===== src/rtl/input_sequencer_pkg.sv =====
// Shared state encoding and default immediate for the input sequencer.
package input_sequencer_pkg;

  typedef enum logic [2:0] {
    ENTER_A = 3'd0,
    ENTER_B = 3'd1,
    ENTER_C = 3'd2,
    ENTER_D = 3'd3,
    PRESENT = 3'd4
  } state_e;

  localparam int unsigned DEFAULT_IMM_VAL = 21;

endpackage


===== src/rtl/btn_debounce.sv =====
// Two-flop synchronizer plus counter debouncer for an active-low button;
// emits a one-cycle press pulse when the debounced level falls.
module btn_debounce #(
  parameter int unsigned DEB_CYCLES = 16
) (
  input  logic clk,
  input  logic rst_n,
  input  logic i_btn_n,
  output logic o_press
);

  localparam int unsigned CNT_W = $clog2(DEB_CYCLES);
  localparam logic [CNT_W-1:0] CNT_MAX = CNT_W'(DEB_CYCLES - 1);

  logic             r_sync1;
  logic             r_sync2;
  logic             r_level;
  logic [CNT_W-1:0] r_cnt;
  logic             r_press;

  // NOTE: sequential state uses non-blocking assignments so every flop samples pre-edge values.
  always_ff @(posedge clk or negedge rst_n) begin
    if (!rst_n) begin
      r_sync1 <= 1'b1;
      r_sync2 <= 1'b1;
      r_level <= 1'b1;
      r_cnt   <= '0;
      r_press <= 1'b0;
    end else begin
      r_sync1 <= i_btn_n;
      r_sync2 <= r_sync1;
      r_press <= 1'b0;
      if (r_sync2 != r_level) begin
        if (r_cnt == CNT_MAX) begin
          r_level <= r_sync2;
          r_cnt   <= '0;
          r_press <= r_level;  // old level 1 means this is a 1->0 edge
        end else begin
          r_cnt <= r_cnt + CNT_W'(1);
        end
      end else begin
        r_cnt <= '0;
      end
    end
  end

  assign o_press = r_press;

endmodule


===== src/rtl/input_sequencer.sv =====
// Switch-entry sequencer: captures fields A/B/C (and D when INPUT_IMM_EN is
// defined) on debounced button presses, then presents them with valid/ready.
module input_sequencer
  import input_sequencer_pkg::*;
#(
  parameter int unsigned NUM_SW      = 4,
  parameter int unsigned ADDR_W      = 5,
  parameter int unsigned DATA_W      = 32,
  parameter int unsigned DEB_CYCLES  = 16,
  parameter int unsigned DEFAULT_IMM = DEFAULT_IMM_VAL
) (
  input  logic              clk,
  input  logic              rst_n,
  input  logic [NUM_SW-1:0] sw,
  input  logic              btn_n,
  input  logic              abort,
  input  logic              out_ready,
  output logic              out_valid,
  output logic [ADDR_W-1:0] out_a,
  output logic [ADDR_W-1:0] out_b,
  output logic [ADDR_W-1:0] out_c,
  output logic [DATA_W-1:0] out_d,
  output logic [2:0]        step
);

  logic [NUM_SW-2:0] r_sw_meta;
  logic [NUM_SW-2:0] r_sw_sync;
  logic              w_unused_msb;
  logic              w_press;
  logic [ADDR_W-1:0] w_addr_val;

  state_e            r_state;
  logic              r_valid;
  logic [ADDR_W-1:0] r_a;
  logic [ADDR_W-1:0] r_b;
  logic [ADDR_W-1:0] r_c;
`ifdef INPUT_IMM_EN
  logic [DATA_W-1:0] r_d;
`endif

  assign w_unused_msb = sw[NUM_SW-1];

  always_ff @(posedge clk or negedge rst_n) begin
    if (!rst_n) begin
      r_sw_meta <= '0;
      r_sw_sync <= '0;
    end else begin
      r_sw_meta <= sw[NUM_SW-2:0];
      r_sw_sync <= r_sw_meta;
    end
  end

  btn_debounce #(
    .DEB_CYCLES(DEB_CYCLES)
  ) u_btn_debounce (
    .clk    (clk),
    .rst_n  (rst_n),
    .i_btn_n(btn_n),
    .o_press(w_press)
  );

  assign w_addr_val = ADDR_W'(r_sw_sync);

  always_ff @(posedge clk or negedge rst_n) begin
    if (!rst_n) begin
      r_state <= ENTER_A;
      r_valid <= 1'b0;
      r_a     <= '0;
      r_b     <= '0;
      r_c     <= '0;
`ifdef INPUT_IMM_EN
      r_d     <= '0;
`endif
    end else if (abort) begin
      // abort outranks a press; a handshake in this cycle has already transferred
      r_state <= ENTER_A;
      r_valid <= 1'b0;
      r_a     <= '0;
      r_b     <= '0;
      r_c     <= '0;
`ifdef INPUT_IMM_EN
      r_d     <= '0;
`endif
    end else begin
      case (r_state)
        ENTER_A: if (w_press) begin
          r_a     <= w_addr_val;
          r_state <= ENTER_B;
        end
        ENTER_B: if (w_press) begin
          r_b     <= w_addr_val;
          r_state <= ENTER_C;
        end
        ENTER_C: if (w_press) begin
          r_c     <= w_addr_val;
`ifdef INPUT_IMM_EN
          r_state <= ENTER_D;
`else
          r_state <= PRESENT;
          r_valid <= 1'b1;
`endif
        end
`ifdef INPUT_IMM_EN
        ENTER_D: if (w_press) begin
          r_d     <= DATA_W'(r_sw_sync);
          r_state <= PRESENT;
          r_valid <= 1'b1;
        end
`endif
        PRESENT: if (out_ready) begin
          r_state <= ENTER_A;
          r_valid <= 1'b0;
        end
        default: begin
          r_state <= ENTER_A;
          r_valid <= 1'b0;
        end
      endcase
    end
  end

  assign out_valid = r_valid;
  assign out_a     = r_a;
  assign out_b     = r_b;
  assign out_c     = r_c;
  assign step      = r_state;
`ifdef INPUT_IMM_EN
  assign out_d     = r_d;
`else
  assign out_d     = DATA_W'(DEFAULT_IMM);
`endif

endmodule


===== config.mk =====
export PLATFORM = ihp-sg13g2
export DESIGN_NAME = input_sequencer
export DESIGN_NICKNAME = d
export VERILOG_FILES = /design/src/rtl/input_sequencer_pkg.sv /design/src/rtl/btn_debounce.sv /design/src/rtl/input_sequencer.sv
export SDC_FILE = /design/constraint.sdc
export NUM_CORES = 1
export LEC_CHECK = 0
export ABC_AREA = 0
export ABC_CLOCK_PERIOD_IN_PS = 1300
export BUFFER_PORTS_ARGS = -buffer_cell sg13g2_buf_4
export CORE_MARGIN = 20
export CORE_UTILIZATION = 51
export CTS_CLUSTER_SIZE = 7
export DETAILED_ROUTE_END_ITERATION = 6
export GPL_TIMING_DRIVEN = 0
export HOLD_SLACK_MARGIN = 0.06
export MAX_ROUTING_LAYER = Metal4
export PLACE_DENSITY = 0.85
export SLEW_MARGIN = 20
export SYNTH_ARGS = -nofsm -noshare
export SYNTH_HDL_FRONTEND = slang
export SYNTH_SLANG_ARGS = --single-unit

===== constraint.sdc =====
create_clock -name clk -period 1.3 [get_ports clk]
set_input_delay 0.13 -clock clk [delete_from_list [all_inputs] [get_ports clk]]
set_output_delay 0.13 -clock clk [all_outputs]
set_load 0.02 [all_outputs]

; Word level (Yosys, flattened, before mapping)
; Index checks and enable logic that the tools add are counted.
[word_totals]
regBits = 33
latch_bits = 0
mem_bits_rw = 0
rom_bits = 0
elab_cells = 56
memories = 0
[op_classes]
addsub = 1
mul = 0
div_mod_pow = 0
magnitude_cmp = 0
eq_ne = 10
n_shift = 0
mux = 21
bitwise_logic = 0
reduce_logical = 12
[op_table]
columns = op, count
row1 = $mux 5, 7
row2 = $mux 3, 5
row3 = $pmux 3 s4, 1
row4 = $ne 3x2->1 const B, 3
row5 = $mux 4, 2
row6 = $reduce_and 2->1, 4
row7 = $reduce_bool 2->1, 4
row8 = $mux 1, 5
row9 = $add 4x1->4 const B, 1
row10 = $eq 4x4->1 const B, 1
row11 = $reduce_and 4->1, 1
row12 = $eq 3x1->1 const B, 1
row13 = $eq 3x2->1 const B, 1
row14 = $eq 3x3->1 const B, 1
row15 = $logic_not 3->1, 1
row16 = $ne 3x3->1 const B, 1
row17 = $pmux 1 s3, 1
row18 = $reduce_and 3->1, 1
row19 = $ne 2x1->1 const B, 1
row20 = $reduce_or 2->1, 1
row21 = $ne 1x1->1, 1

; Depth between registers and ports, before layout
[depth]
ltp_word = 4
depth_mapped = 3
depth_no_buf = 3

; Cells and area by module
; A second synthesis with hierarchy kept.
[hier_totals]
hier_cells = 126
area_unflattened_um2 = 2231.6
[modules_own_cells]
columns = module, n_inst, cells_each, area_each_um2, seq_area_each_um2
row1 = input_sequencer, 1, 102, 1689.1, 930.8
row2 = btn_debounce, 1, 24, 542.5, 391.9

; Least setup slack after synthesis
; Ideal clock, no wire load.
[synth_timing]
path_type = register -> register
startpoint = register r_state[2] (netlist: step[2])
endpoint = register r_a[0] (netlist: out_a[0])
setup_time_ps = 122
arrival_time_ps = 722
path_slack_ps = 456
path_stages_with_launch = 4
path_buffers = 0
cell_sequence = dfrbpq_1 -> nand2b_2 -> nor3_2 -> mux2_1
[synth_between]
elab_chain_cells = 3
[synth_lines]
columns = item, line
row1 = start: declaration, input_sequencer.sv:32  ; state_e r_state;
row2 = start signal: assignment, input_sequencer.sv:66  ; r_state <= ENTER_A;
row3 = start signal: assignment, input_sequencer.sv:76  ; r_state <= ENTER_A;
row4 = start signal: assignment, input_sequencer.sv:88  ; r_state <= ENTER_B;
row5 = $logic_not 3->1, input_sequencer.sv:85  ; case (r_state)
row6 = $reduce_bool 2->1 (no source line), --
row7 = $reduce_and 2->1 (no source line), --
row8 = end signal: assignment, input_sequencer.sv:87  ; r_a <= w_addr_val;
row9 = end: declaration, input_sequencer.sv:34  ; logic [ADDR_W-1:0] r_a;
; No other way between the ends.
; A chain may end at the register's enable or synchronous reset.

; Worst setup path after layout
[layout_timing]
startpoint = register r_state[1] (netlist: step[1])
endpoint = register r_c[2] (netlist: out_c[2])
[layout_between]
elab_chain_cells = 3
[layout_lines]
columns = item, line
row1 = $eq 3x2->1, input_sequencer.sv:85
row2 = $reduce_bool 2->1 (no source line), --
row3 = $reduce_and 2->1 (no source line), --
row4 = end signal: assignment, input_sequencer.sv:95  ; r_c <= w_addr_val;
row5 = end: declaration, input_sequencer.sv:36  ; logic [ADDR_W-1:0] r_c;
; No other way between the ends.

==> flow_summary.yaml <==
outcome:
  status: "finished clean"
worst_setup_path:
  crit_path_max_incr_delay_ns: 0.23
  cpMaxStageDelayCell: "dfrbpq_1"
  crit_arrival_ns: 1.05
  cp-end-kind: "register"
  critical_path_class: "reg2reg"
  crit_path_max_fanout: 8
  crit_required_ns: 1.38
  worstPathCellList: "buf_1 -> nor2b_1 -> nand3_1 -> a21oi_1"
  startpoint_type: "register"
flow_run:
  maxCapViolCount: 0
routing:
  drt_iter0_drc: 38
  avgRoutedWirePerCell_um: 22.42
  vias: 918
  vias_per_cell: 4.613
  route.detailed.drc: 0
  first_pass_iters: 4
  ant_nets: 0
  routed_wl_um: 4462
global_route:
  antenna_found_initial: 0
  grt_pass1_wl_um: 6501
  overflow: 0
  grt_pass1_vias: 912
  grt_max_degree: 9
  grt_usage_pct: 7.757
die:
  std_cell_rows: 16
  die_height_um: 106.5
  n_tap_cell: 0
  pin_count: 60
  dieWidth_um: 106.5
  core-area_um2: 4006
  dieArea_um2: 11350
  initial_core_util_pct: 56.34
clocking:
  clockBufferDepth: 2
  htreeDepth: 2
  clk_pin_slew_ns: 0.07
  clk_latency_ns: 0.20
  clkSinkCount: 27
  cts_inserted_buffers: 5
  ctsResizeCount: 0
  cts.root.buffer_cell: "buf_2"
  cts_tree: "done"
synthesis:
  synth.most_common_cell: "buf_1"
  netlist_instances: 127
  ys_types: 24
  ys_ff_latch: 27
  synth_ff_type: "dfrbpq_1"
  synth_area_leader_cell: "dfrbpq_1"
  synth_top_area_share_pct: 58.60
  synthTopCellsByArea: "dfrbpq_1 (59%), buf_1 (12%), mux2_1 (5.6%)"
  ys_seq_area_share_pct: 58.60
  synth_commonest_cells: "buf_1 (38), dfrbpq_1 (27), nor2b_1 (11)"
  synth_area_um2: 2257
  avgSynthCellArea_um2: 17.77
  yosysWarnings: 1
cells_and_area:
  fillCellCount: 176
  syn_to_final_growth_pct: 31.51
  fin_nets: 209
  drive_above_1_share_pct: 14.57
  antennaDiodeCount: 0
pwr:
  ir_worst_vdd_mv: 7.643
  intPower_mw: 1.256
  switchingPower_mw: 0.2472
  power.total_mw: 1.503
  powerDensity_nw_per_um2: 506.5
  power_frac_seq_pct: 75.7
  swShare_pct: 16.44
  pwr-share-comb_pct: 8.8
  leakage_nw: 83.21
  p_clk_share_pct: 15.5
sta:
  slew_headroom_pct: 91.39
  rsz0062_at_grt: "false"
  setup_viol: 0
  period_share_pct: 74.56
  hold_ws_ns: 0.1583
  fmax_mhz: 1032
  finalMaxSlewViolations: 0
  hold_violations: 0
  worstMarginPinSlew_ns: 0.2158
  fin_skew_ns: 0.004150
  drv_fanout: 0
  tns_ns: 0
  period_needed_ns: 0.9693
placed_design:
  dp_hpwl_um: 3731
  place_congestion: 0.7206
  portBuffers: 20
worst_hold_path:
  hp-class: "in2reg"
## layout make-up
| cell class | instances | area, um2 | share of cell area [%] |
|---|---|---|---|
| Timing Repair Buffer | 30 | 399.2 | 13.45 |
| Multi-Input combinational cell | 57 | 618.7 | 20.84 |
| Buffer | 39 | 290.3 | 9.780 |
| Inverter | 2 | 10.89 | 0.3667 |
| Clock inverter | 1 | 5.443 | 0.1834 |
| Sequential cell | 27 | 1323 | 44.56 |
| Tie cell | 38 | 275.8 | 9.291 |
| Clock buffer | 5 | 45.36 | 1.528 |
## cells in the final DEF, fill, tap and decap left out
| master | netlist | routed |
|---|---|---|
| a21oi_1 | 4 | 4 |
| a22oi_1 | 2 | 2 |
| buf_1 | 38 | 44 |
| buf_2 | 0 | 5 |
| buf_4 | 1 | 21 |
| dfrbpq_1 | 27 | 27 |
| dlygate4sd3_1 | 0 | 4 |
| inv_1 | 2 | 3 |
| mux2_1 | 7 | 7 |
| nand2_1 | 2 | 2 |
| nand2b_1 | 2 | 2 |
| nand2b_2 | 1 | 1 |
| nand3_1 | 4 | 4 |
| nand3b_1 | 1 | 1 |
| nand4_1 | 1 | 1 |
| nor2_1 | 6 | 6 |
| nor2b_1 | 11 | 11 |
| nor3_1 | 3 | 3 |
| nor3_2 | 1 | 1 |
| nor4_1 | 1 | 1 |
| o21ai_1 | 5 | 5 |
| or2_2 | 1 | 1 |
| tiehi | 1 | 3 |
| tielo | 1 | 35 |
| xnor2_1 | 3 | 3 |
| xor2_1 | 2 | 2 |
## per-layer routing
| layer | global-route usage, % | up-vias | routed length, um |
|---|---|---|---|
| Metal1 | - | 506 | - |
| Metal2 | 14.71 | 378 | 2467 |
| Metal3 | 8.358 | 34 | 1862 |
| Metal4 | 0 | 0 | 131 |
| Metal5 | - | - | 0 |
## kinds of logic (layout without fill, tap and decap cells)
logic type	after synthesis	in the layout	synth area share, %
buffers and inverters	41	77	13.34
DFF	27	27	58.60
and+or+nand+nor	34	34	13.99
AOI/OAI and AO/OA	11	11	4.579
xor gates and xnor gates	5	5	3.216
muxes	7	7	5.627
other	2	38	0.6431
## state kept, by name, summed over array words and instances, names as in the netlist
signal                  count
step                        3
out_a                       3
out_valid                   1
out_c                       3
u_btn_debounce.r_sync1      1
out_b                       3
u_btn_debounce.o_press      1
r_sw_sync                   3
u_btn_debounce.r_cnt        4
u_btn_debounce.r_sync2      1
r_sw_meta                   3
u_btn_debounce.r_level      1
## through the flow
| step | std cells | utilization, % | setup slack, ns | instance area (um2) |
|---|---|---|---|---|
| after floorplan | 163 | - | 0.4559 | 2518 |
| after global placement | 183 | 70.11 | 0.4555 | 2809 |
| after detailed placement | 189 | 71.20 | 0.2762 | 2852 |
| after CTS | 199 | 74.09 | 0.3404 | 2968 |
| after global routing | 199 | 74.09 | 0.2628 | 2968 |
| final | 199 | 74.09 | 0.3307 | 2968 |
## final timing paths
path | start | endpoint | slack (ns) | cells after the start
worst max-delay path | step[1]$_DFFE_PN0P_ | out_c[2]$_DFFE_PN0P_ | 0.33 | 4
worst min-delay path | abort | out_c[0]$_DFFE_PN0P_ | 0.16 | 3
worst max register to register | step[1]$_DFFE_PN0P_ | out_c[2]$_DFFE_PN0P_ | 0.33 | 4
worst min register to register | r_sw_meta[2]$_DFF_PN0_ | r_sw_sync[2]$_DFF_PN0_ | 0.20 | 0
max in group asynchronous | rst_n | u_btn_debounce.r_cnt[3]$_DFF_PN0_ | 0.50 | 4
min in group asynchronous | rst_n | out_b[0]$_DFFE_PN0P_ | 0.27 | 2
## power by group through the flow
| stage | combinational, mW | sequential (mW) | clock (mW) |
|---|---|---|---|
| final | 0.133 | 1.14 | 0.232 |
| after global routing | 0.145 | 1.14 | 0.267 |
| after CTS | 0.123 | 1.14 | 0.243 |
| after detailed placement | 0.115 | 1.16 | 0 |
| after global placement | 0.109 | 1.16 | 0 |
| after floorplan | 0.0807 | 1.16 | 0 |
## critical path: cells and delay by family (launching register included)
kind	cells	cell delay, ns
buffers and inverters	1	0.17
AND/OR/NAND/NOR	2	0.36
flip-flops	1	0.23
AO/OA/AOI/OAI	1	0.08
## timing repair
action                                 in CTS  in global routing
hold buffers                                4                  0
endpoints found under the hold margin       4                  0
setup buffers                               0                  0
Power figures use the tool's default switching activity.
